### config.mk
export PLATFORM = ihp-sg13g2
export DESIGN_NAME = adder_share_ctrl
export DESIGN_NICKNAME = d
export VERILOG_FILES = /design/src/rtl/adder_share_pkg.sv /design/src/rtl/rr_arbiter.sv /design/src/rtl/adder_share_ctrl.sv
export SDC_FILE = /design/constraint.sdc
export NUM_CORES = 1
export LEC_CHECK = 0
export ABC_AREA = 1
export ABC_CLOCK_PERIOD_IN_PS = 2250
export BUFFER_PORTS_ARGS = -buffer_cell sg13g2_buf_2
export CORE_MARGIN = 20
export CORE_UTILIZATION = 25
export CTS_BUF_LIST = sg13g2_buf_4 sg13g2_buf_8
export CTS_CLUSTER_DIAMETER = 120
export DETAILED_ROUTE_END_ITERATION = 12
export HOLD_SLACK_MARGIN = 0.08
export PLACE_DENSITY = 0.55
export SLEW_MARGIN = 20
export SYNTH_ARGS = -nofsm -noshare
export SYNTH_HDL_FRONTEND = slang
export SYNTH_SLANG_ARGS = --single-unit
### constraint.sdc
create_clock -name clk -period 2.25 [get_ports clk]
set_input_delay 0.45 -clock clk [delete_from_list [all_inputs] [get_ports clk]]
set_output_delay 0.45 -clock clk [all_outputs]
set_load 0.03 [all_outputs]
### src/rtl/adder_share_pkg.sv
// Shared definitions for the adder-sharing controller.
//   - FSM state encoding (IDLE / BUSY / RESP)
//   - Default requester count, beat width and adder latency
//   - clog2 helper used to size requester ids and the latency counter
package adder_share_pkg;

    localparam int DEF_NREQ    = 4;
    localparam int DEF_W       = 8;
    localparam int DEF_ADD_LAT = 1;

    typedef enum logic [1:0] {
        ST_IDLE = 2'd0,
        ST_BUSY = 2'd1,
        ST_RESP = 2'd2
    } state_t;

    // Ceiling log2, never less than 1 so a one-bit field always exists.
    function automatic int clog2(input int value);
        int r;
        r = 1;
        while ((1 << r) < value) begin
            r = r + 1;
        end
        return r;
    endfunction

endpackage

### src/rtl/rr_arbiter.sv
// Combinational round-robin arbiter with lock support.
// Ports:
//   req      - request mask (one bit per requester)
//   ptr      - highest-priority requester when unlocked
//   lock     - when set only 'owner' may be granted
//   owner    - requester holding the lock
//   grant    - one-hot grant (all zero when nobody is eligible)
//   grant_id - encoded index of the granted requester (0 when none)
module rr_arbiter #(
    parameter int NREQ = 4,
    parameter int ID_W = 2
) (
    input  logic [NREQ-1:0] req,
    input  logic [ID_W-1:0] ptr,
    input  logic            lock,
    input  logic [ID_W-1:0] owner,
    output logic [NREQ-1:0] grant,
    output logic [ID_W-1:0] grant_id
);

    // Candidate gi is the requester sitting gi places after the pointer.
    logic [ID_W-1:0] cand_idx [NREQ];
    logic [NREQ-1:0] cand_req;

    genvar gi;
    generate
        for (gi = 0; gi < NREQ; gi++) begin : g_cand
            assign cand_idx[gi] = ID_W'((int'(ptr) + gi) % NREQ);
            assign cand_req[gi] = req[cand_idx[gi]];
        end
    endgenerate

    always_comb begin
        grant    = '0;
        grant_id = '0;
        if (lock) begin
            // A locked chain belongs to its owner even while its valid is low.
            if (req[owner]) begin
                grant_id     = owner;
                grant[owner] = 1'b1;
            end
        end else begin
            // Scan downwards so the candidate closest to the pointer wins.
            for (int i = NREQ - 1; i >= 0; i--) begin
                if (cand_req[i]) begin
                    grant_id = cand_idx[i];
                end
            end
            if (|cand_req) begin
                grant[grant_id] = 1'b1;
            end
        end
    end

endmodule

### src/rtl/adder_share_ctrl.sv
// Round-robin controller sharing one external W-bit adder between NREQ
// requesters. Multi-beat operations chain the carry through the adder and
// hold a lock until the beat marked last.
// Ports:
//   clk, rst_n                      - clock, synchronous active-low reset
//   req_valid/last/cin [NREQ]       - per-requester beat handshake/control
//   req_a/req_b [NREQ*W]            - operands, requester i at [i*W +: W]
//   req_ready [NREQ]                - one-hot accept, combinational
//   rsp_valid/id/sum/cout/last      - one-cycle result pulse
//   add_a/add_b/add_cin             - to the shared adder
//   add_sum/add_cout                - from the shared adder (ADD_LAT cycles)
module adder_share_ctrl
    import adder_share_pkg::*;
#(
    parameter  int NREQ    = DEF_NREQ,
    parameter  int W       = DEF_W,
    parameter  int ADD_LAT = DEF_ADD_LAT,
    localparam int ID_W    = clog2(NREQ)
) (
    input  logic              clk,
    input  logic              rst_n,
    input  logic [NREQ-1:0]   req_valid,
    input  logic [NREQ-1:0]   req_last,
    input  logic [NREQ*W-1:0] req_a,
    input  logic [NREQ*W-1:0] req_b,
    input  logic [NREQ-1:0]   req_cin,
    output logic [NREQ-1:0]   req_ready,
    output logic              rsp_valid,
    output logic [ID_W-1:0]   rsp_id,
    output logic [W-1:0]      rsp_sum,
    output logic              rsp_cout,
    output logic              rsp_last,
    output logic [W-1:0]      add_a,
    output logic [W-1:0]      add_b,
    output logic              add_cin,
    input  logic [W-1:0]      add_sum,
    input  logic              add_cout
);

    localparam int CNT_W = clog2(ADD_LAT + 1);

    state_t          state_reg, state_next;
    logic [CNT_W-1:0] cnt_reg;
    logic [ID_W-1:0] ptr_reg, owner_reg, id_reg;
    logic            lock_reg, carry_reg, last_reg;
    logic [W-1:0]    add_a_reg, add_b_reg, sum_cap_reg;
    logic            add_cin_reg, cout_cap_reg;

    logic [W-1:0]    a_arr [NREQ];
    logic [W-1:0]    b_arr [NREQ];

    genvar gi;
    generate
        for (gi = 0; gi < NREQ; gi++) begin : g_unpack
            assign a_arr[gi] = req_a[gi*W +: W];
            assign b_arr[gi] = req_b[gi*W +: W];
        end
    endgenerate

    function automatic logic [ID_W-1:0] next_ptr(input logic [ID_W-1:0] id);
        return (id == ID_W'(NREQ - 1)) ? '0 : id + 1'b1;
    endfunction

    // Arbitration view. In RESP the lock/pointer/carry updates being
    // committed this cycle are forwarded so a new beat can start immediately.
    logic            arb_en, arb_lock, carry_eff;
    logic [ID_W-1:0] arb_ptr, arb_owner;

    always_comb begin
        arb_en    = 1'b0;
        arb_lock  = lock_reg;
        arb_ptr   = ptr_reg;
        arb_owner = owner_reg;
        carry_eff = carry_reg;
        case (state_reg)
            ST_IDLE: arb_en = 1'b1;
            ST_RESP: begin
                arb_en    = 1'b1;
                carry_eff = cout_cap_reg;
                if (last_reg) begin
                    arb_lock = 1'b0;
                    arb_ptr  = next_ptr(id_reg);
                end else begin
                    arb_lock  = 1'b1;
                    arb_owner = id_reg;
                end
            end
            default: ;
        endcase
    end

    logic [NREQ-1:0] grant;
    logic [ID_W-1:0] grant_id;
    logic            fire;

    rr_arbiter #(
        .NREQ (NREQ),
        .ID_W (ID_W)
    ) u_arb (
        .req      (req_valid),
        .ptr      (arb_ptr),
        .lock     (arb_lock),
        .owner    (arb_owner),
        .grant    (grant),
        .grant_id (grant_id)
    );

    assign fire      = arb_en && rst_n && (|grant);
    assign req_ready = (arb_en && rst_n) ? grant : '0;

    always_comb begin
        state_next = state_reg;
        case (state_reg)
            ST_IDLE: if (fire) state_next = ST_BUSY;
            ST_BUSY: if (cnt_reg == '0) state_next = ST_RESP;
            ST_RESP: state_next = fire ? ST_BUSY : ST_IDLE;
            default: state_next = ST_IDLE;
        endcase
    end

    always_ff @(posedge clk) begin
        if (!rst_n) begin
            state_reg    <= ST_IDLE;
            cnt_reg      <= '0;
            ptr_reg      <= '0;
            owner_reg    <= '0;
            id_reg       <= '0;
            lock_reg     <= 1'b0;
            carry_reg    <= 1'b0;
            last_reg     <= 1'b0;
            add_a_reg    <= '0;
            add_b_reg    <= '0;
            add_cin_reg  <= 1'b0;
            sum_cap_reg  <= '0;
            cout_cap_reg <= 1'b0;
        end else begin
            state_reg <= state_next;

            if (state_reg == ST_BUSY) begin
                if (cnt_reg == '0) begin
                    sum_cap_reg  <= add_sum;
                    cout_cap_reg <= add_cout;
                end else begin
                    cnt_reg <= cnt_reg - 1'b1;
                end
            end

            if (state_reg == ST_RESP) begin
                carry_reg <= cout_cap_reg;
                lock_reg  <= ~last_reg;
                if (last_reg) begin
                    ptr_reg <= next_ptr(id_reg);
                end else begin
                    owner_reg <= id_reg;
                end
            end

            // add_* are only reloaded on accept, so they hold through BUSY
            // and keep their last value afterwards.
            if (fire) begin
                add_a_reg   <= a_arr[grant_id];
                add_b_reg   <= b_arr[grant_id];
                add_cin_reg <= arb_lock ? carry_eff : req_cin[grant_id];
                last_reg    <= req_last[grant_id];
                id_reg      <= grant_id;
                cnt_reg     <= CNT_W'(ADD_LAT);
            end
        end
    end

    assign rsp_valid = (state_reg == ST_RESP);
    assign rsp_id    = rsp_valid ? id_reg : '0;
    assign rsp_sum   = rsp_valid ? sum_cap_reg : '0;
    assign rsp_cout  = rsp_valid & cout_cap_reg;
    assign rsp_last  = rsp_valid & last_reg;

    assign add_a   = add_a_reg;
    assign add_b   = add_b_reg;
    assign add_cin = add_cin_reg;

endmodule

==> results.json, run 1 <==
{
  "status": "finished clean",
  "grt.overflow.total": 0,
  "worstHoldStart": "sum_cap_reg[3]",
  "diodes": 0,
  "ir_worst_vdd_uv": 4750,
  "cpPeakStageDelay_ns": 0.19,
  "total_leakage_power_nw": 835,
  "p_per_area_nw_per_um2": 408,
  "relSlewSlack": 0.907,
  "synth.avg_cell_area_um2": 11.5,
  "drtAntennaViolNets": 0,
  "fin_skew_ns": 0.00230,
  "p_int_mw": 1.91,
  "vias": 3259,
  "cp.arrival_ns": 1.71,
  "whs_ns": 0.287,
  "syn_inst": 451,
  "rows": 37,
  "fill_cells": 1420,
  "hold_end": "sum_cap_reg[3]",
  "cp_cell_sequence": "inv_4 > nand2_2 > nor2b_2 > buf_1 > nor2_1 > nor2_2 > nand2_1 > nand2_2 > nand2_1 > nand3_1 > nand2_2 > nand2_1 > nand3_1 > or2_1 > a21oi_1 > buf_2",
  "antenna_found_initial": 0,
  "grt_max_degree": 9,
  "period_minus_slack_ns": 2.16,
  "worstReg2RegEnd": "add_cin",
  "clock_sinks": 38,
  "critical_path_required_ns": 1.80,
  "reg2reg_slack_ns": 0.19,
  "postCtsHoldBufs": 0,
  "via_per_inst": 4.97,
  "drtPass1Iterations": 4,
  "gr-usage-all-layers": 0.0582,
  "criticalPathCategory": "register to primary output",
  "area_growth_pct": 35.9,
  "drv_fanout": 0,
  "numCtsBuffers": 9,
  "drt-initial-drc-count": 98,
  "yosysWarnings": 1,
  "start_util": 0.258,
  "min_path_cells": 2,
  "slowest_stage": "dfrbpq_1",
  "die_w_um": 184,
  "stdcell_count": 656,
  "synthDistinctLibCells": 28,
  "crit_fanout": 5,
  "taps": 0,
  "p_seq_frac": 0.429,
  "tightest_slew_ns": 0.234,
  "grt_pass1_vias": 3494,
  "layout-drive-gt1-share": 0.265,
  "clock_latency_ns": 0.17,
  "cp_top_family": "simple AND/OR/NAND/NOR gates",
  "clock.fmax_ghz": 0.464,
  "yosysSeqAreaShare": 0.358,
  "start_kind": "register",
  "combPwrFrac": 0.405,
  "wl_per_cell_um": 22.1,
  "postLayoutCoreUtil": 0.351,
  "routabilityCongestion": 0.590,
  "fin_crit_sh": 0.958,
  "worstHoldPathType": "register to register",
  "total_power_mw": 2.88,
  "crit_buf_inv": 3,
  "htree_num_levels": 3,
  "multiInputGateArea_um2": 2790,
  "r2r_start": "state_reg[0]",
  "p_switching_uw": 969,
  "ys_seq_elements": 38,
  "synth_area_um2": 5200,
  "core_area_um2": 20100,
  "r2r.worst_path.cells": 21,
  "cts_tree": "done",
  "dp_hpwl_mm": 12.2,
  "die-area_um2": 34000,
  "setup_violations": 0,
  "drv_cap": 0,
  "rsz0062_at_grt": "yes",
  "num_io_pins": 121,
  "drcViolationCount": 0,
  "sw_frac_of_total": 0.336,
  "end_kind": "primary output",
  "clk_path_buf_depth": 2,
  "nNetsFinal": 743,
  "root_buffer": "buf_8",
  "wirelength_mm": 14.5,
  "io_buffers": 120,
  "die_h_um": 184,
  "regArea_um2": 1860,
  "final_hold_viol_count": 0,
  "slew_viol_final": 0,
  "dp.cells": 620,
  "clk_pin_slew_ns": 0.03,
  "clockPowerShare": 0.166,
  "grt_pass1_wl_mm": 22.4
}
-- final cells by class --
class	instances	share of cell area
multi-input combinational	324	0.394
timing repair buffer	180	0.221
inverter	65	0.0513
clock buffer	9	0.0300
sequential	38	0.263
tie	38	0.0390
clock inverter	2	0.00154
-- how the worst max path moves through the flow --
stage                 startpoint            to  cells past startpoint
floorplan           state_reg[0]  req_ready[3]                     16
global placement        last_reg       add_cin                     17
detailed placement  state_reg[1]       add_cin                     19
CTS                 state_reg[0]  req_ready[2]                     14
global route        state_reg[0]  req_ready[3]                     14
finish              state_reg[0]  req_ready[3]                     16
-- cell families after synthesis --
logic type / after synthesis / synth area share
AND/OR/NAND/NOR: 257 / 0.406
XOR/XNOR: 3 / 0.00837
other: 1 / 0.00139
AO/OA/AOI/OAI: 64 / 0.113
buffers and inverters: 88 / 0.114
flip-flops: 38 / 0.358
-- routing by layer --
layer | routed length, um | GRT usage
Metal2 | 7610 | 0.138
Metal3 | 6730 | 0.0987
Metal4 | 134 | 0
Metal5 | 0 | 0
-- power groups by stage --
stage	clock network, mW	registers, mW	logic (mW)
floorplan	0	1.32	0.715
global placement	0	1.24	1.11
detailed placement	0	1.25	1.13
CTS	0.496	1.24	1.14
global route	0.519	1.25	1.32
finish	0.479	1.24	1.17
-- cell usage after synthesis --
cell type | n | area, um2
o21ai_1 | 28 | 254
nor2b_1 | 3 | 27.2
or2_1 | 3 | 27.2
nand2_2 | 8 | 87.1
dfrbpq_1 | 38 | 1860
buf_8 | 1 | 23.6
inv_2 | 1 | 7.26
nor2b_2 | 2 | 25.4
nor2_1 | 50 | 363
and2_1 | 1 | 9.07
xor2_1 | 1 | 14.5
buf_2 | 2 | 18.1
a21o_1 | 1 | 12.7
nand3_1 | 64 | 581
nor3_1 | 1 | 9.07
nor2_2 | 2 | 21.8
buf_4 | 6 | 87.1
inv_1 | 63 | 343
xnor2_1 | 2 | 29.0
tiehi | 1 | 7.26
a21oi_1 | 34 | 308
a21oi_2 | 1 | 14.5
nand2b_1 | 28 | 254
buf_1 | 14 | 102
nand2b_2 | 1 | 14.5
nand2_1 | 93 | 675
nor3_2 | 1 | 16.3
inv_4 | 1 | 10.9
-- cells in the final DEF, fill, tap and decap left out --
master	n
dfrbpq_1	37
nand2b_2	2
buf_4	2
o21ai_1	28
nor2_2	6
inv_2	2
buf_1	45
nor3_2	1
nand2_2	14
a21oi_2	1
inv_1	64
buf_2	133
nand2b_1	27
a21o_1	1
nand2_1	87
a21oi_1	34
nor2b_2	2
xnor2_1	2
or2_1	3
and2_1	1
inv_4	1
dfrbpq_2	1
tiehi	38
buf_8	9
nor3_1	1
nand3_1	64
nor2_1	46
xor2_1	1
nor2b_1	3
-- worst reg2reg max path, stage by stage (launching register included) --
cell and delay (ns):
dfrbpq_1 0.19, inv_4 0.04, nand2_2 0.08, nor2b_2 0.11, buf_1 0.09, nor2_1 0.04, nor2_2 0.10, nand2_1 0.10
nand2_2 0.06, nand2_1 0.05, nand3_1 0.08, nand2_2 0.06, nand2_1 0.04, nand3_1 0.14, buf_1 0.12, nand2_1 0.07
buf_4 0.13, buf_2 0.12, nand2_1 0.08, nand3_1 0.05, nand3_1 0.12, a21oi_1 0.08
-- stage by stage --
step | instance area [um2] | worst slack [ns] | TNS [ns]
after detailed placement | 6600 | 0.0124 | 0
after global routing | 7070 | -0.0679 | -0.510
final | 7070 | 0.0944 | 0
after CTS | 6870 | 0.00583 | 0
after global placement | 6600 | 0.137 | 0
after floorplan | 5470 | 0.152 | 0
-- what timing repair did --
action / 4_1_cts / 5_1_grt
gates cloned: 0 / 0
endpoints found under the setup margin: 5 / 24
pin swaps: 1 / 10
setup buffers: 6 / 19
resized for setup: 2 / 23
(Power assumes the default switching activity.)
==> run 2: changes to the inputs <==
CELL_PAD_IN_SITES_DETAIL_PLACEMENT = 1   (was unset)
CELL_PAD_IN_SITES_GLOBAL_PLACEMENT = 1   (was unset)
PLACE_DENSITY = 0.69   (was 0.55)
==> run 2 against run 1 <==
Design area increased by 3.0%. Setup slack got worse by 0.061 ns. Core utilization increased by 1.0 points. Clock skew increased by 0.0045 ns. Register-to-register slack got worse by 0.04 ns. Clock power increased by 2%. Critical endpoint unchanged. Non-clock buffer count increased by 6. Critical path type unchanged. Routed wire length increased by 11%. Maximum frequency decreased by 2.8%. Hold slack improved by 0.0039 ns.
==> results.json, run 2 (synthesis gave the netlist of run 1 again) <==
{
  "status": "finished clean",
  "dp_slack_ns": -0.0207,
  "drtAntennaViolNets": 0,
  "sw_frac_of_total": 0.343,
  "clock_sinks": 38,
  "criticalPathCategory": "register to primary output",
  "dp_hpwl_mm": 13.1,
  "die-area_um2": 34000,
  "drv_cap": 0,
  "cts_tree": "done",
  "p_per_area_nw_per_um2": 411,
  "drcViolationCount": 0,
  "gr-usage-all-layers": 0.0623,
  "postCtsHoldBufs": 0,
  "die_h_um": 184,
  "nNetsFinal": 749,
  "clk_pin_slew_ns": 0.03,
  "crit_path_frequent_cell": "nand2_2",
  "final_hold_viol_count": 0,
  "layout_setup_ws_ns": 0.0333,
  "multiInputGateArea_um2": 2860,
  "slew_viol_final": 0,
  "layout_common_cells": "buf_2 (131), nand2_1 (75), inv_1 (64), nand3_1 (64), buf_1 (46)",
  "end_kind": "primary output",
  "area_growth_pct": 39.9,
  "total_leakage_power_nw": 766,
  "grt_max_degree": 9,
  "final_common_cell": "buf_2",
  "finalSetupTns_ns": 0,
  "regArea_um2": 1870,
  "setup_violations": 0,
  "start_kind": "register",
  "fin_skew_ns": 0.00676,
  "clockPowerShare": 0.163,
  "die_w_um": 184,
  "routabilityCongestion": 0.571,
  "via_per_inst": 5.00,
  "cpPeakStageDelay_ns": 0.19,
  "crit_fanout": 5,
  "p_switching_mw": 1.03,
  "cp.arrival_ns": 1.77,
  "layout-drive-gt1-share": 0.299,
  "combPwrFrac": 0.423,
  "root_buffer": "buf_8",
  "tightest_slew_ns": 0.338,
  "taps": 0,
  "slowest_stage": "dfrbpq_2",
  "core_area_um2": 20100,
  "diodes": 0,
  "io_buffers": 120,
  "grt_pass1_vias": 3645,
  "start_util": 0.258,
  "p_int_mw": 1.97,
  "clock.fmax_ghz": 0.451,
  "fin_crit_sh": 0.985,
  "antenna_found_initial": 0,
  "wl_per_cell_um": 24.2,
  "fill_cells": 1615,
  "p_seq_frac": 0.414,
  "period_minus_slack_ns": 2.22,
  "num_io_pins": 121,
  "drv_fanout": 0,
  "cp_cell_sequence": "inv_4 > nand2_2 > nor2b_2 > nand2_2 > nand2_2 > buf_8 > nand2_2 > nand2_2 > buf_1 > nor2_2 > nor2_2 > nand2_1 > nand2_1 > nand3_1 > buf_4 > or2_1 > a21oi_2 > buf_8",
  "ir_worst_vdd_uv": 7290,
  "clock_latency_ns": 0.17,
  "relSlewSlack": 0.865,
  "grt_pass1_wl_mm": 24.0,
  "rows": 37,
  "critical_path_required_ns": 1.80,
  "reg2reg_slack_ns": 0.15,
  "drtPass1Iterations": 4,
  "vias": 3313,
  "htree_num_levels": 3,
  "wirelength_mm": 16.0,
  "rsz0062_at_grt": "yes",
  "clk_path_buf_depth": 2,
  "total_power_mw": 3.00,
  "drt-initial-drc-count": 133,
  "worstHoldPathType": "register to register",
  "numCtsBuffers": 9,
  "grt.overflow.total": 0,
  "whs_ns": 0.291
}
[run 2: cell count changes in the layout (fill, tap and decap cells not counted), sizes merged]
| cell | delta |
|---|---|
| buf | +6 |
[run 2: power by group through the flow]
stage,Clock [mW],Combinational (mW),Sequential (mW)
finish,0.488,1.27,1.24
global route,0.533,1.43,1.25
CTS,0.503,1.19,1.24
detailed placement,0,1.16,1.25
global placement,0,1.13,1.24
floorplan,0,0.715,1.32
[run 2: worst paths after layout]
path | start | end | cells past startpoint
setup / recovery | state_reg[0] | req_ready[3] | 18
hold / removal | sum_cap_reg[2] | sum_cap_reg[2] | 2
setup reg to reg | state_reg[0] | add_a[7] | 22
hold reg to reg | sum_cap_reg[2] | sum_cap_reg[2] | 2
[run 2: worst max-delay path: cells and delay by family, from the launching register on]
kind	cells	cell delay, ns
buffers and inverters	5	0.43
DFF	1	0.19
AOI/OAI and AO/OA	1	0.09
and+or+nand+nor	12	0.89
[run 2: what timing repair did]
action / in CTS / in global routing
hold endpoints to repair: 0 / 0
gates resized for setup: 1 / 51
endpoints found under the setup margin: 10 / 24
pin swaps: 3 / 6
setup buffers: 10 / 17
cloned: 0 / 0
[run 2: routing by layer]
layer,wire length (um),vias up,track usage
Metal4,163,0,0
Metal3,6710,26,0.0973
Metal5,0,-,0
Metal2,9140,1457,0.159
Metal1,-,1830,-
[run 2: layout make-up]
type	instances	share of cell area
clock inverters	2	0.00150
repair buffers	186	0.233
tie cells	38	0.0379
multi-input cells	324	0.392
clock buffers	9	0.0292
flip-flops and latches	38	0.256
inverters	65	0.0498
[run 2: per-stage QoR]
stage | cells | instance area, um2 | util
global placement | 624 | 6640 | 0.330
detailed placement | 624 | 6640 | 0.330
finish | 662 | 7280 | 0.362
global route | 662 | 7280 | 0.362
CTS | 645 | 6960 | 0.345
floorplan | 488 | 5470 | -
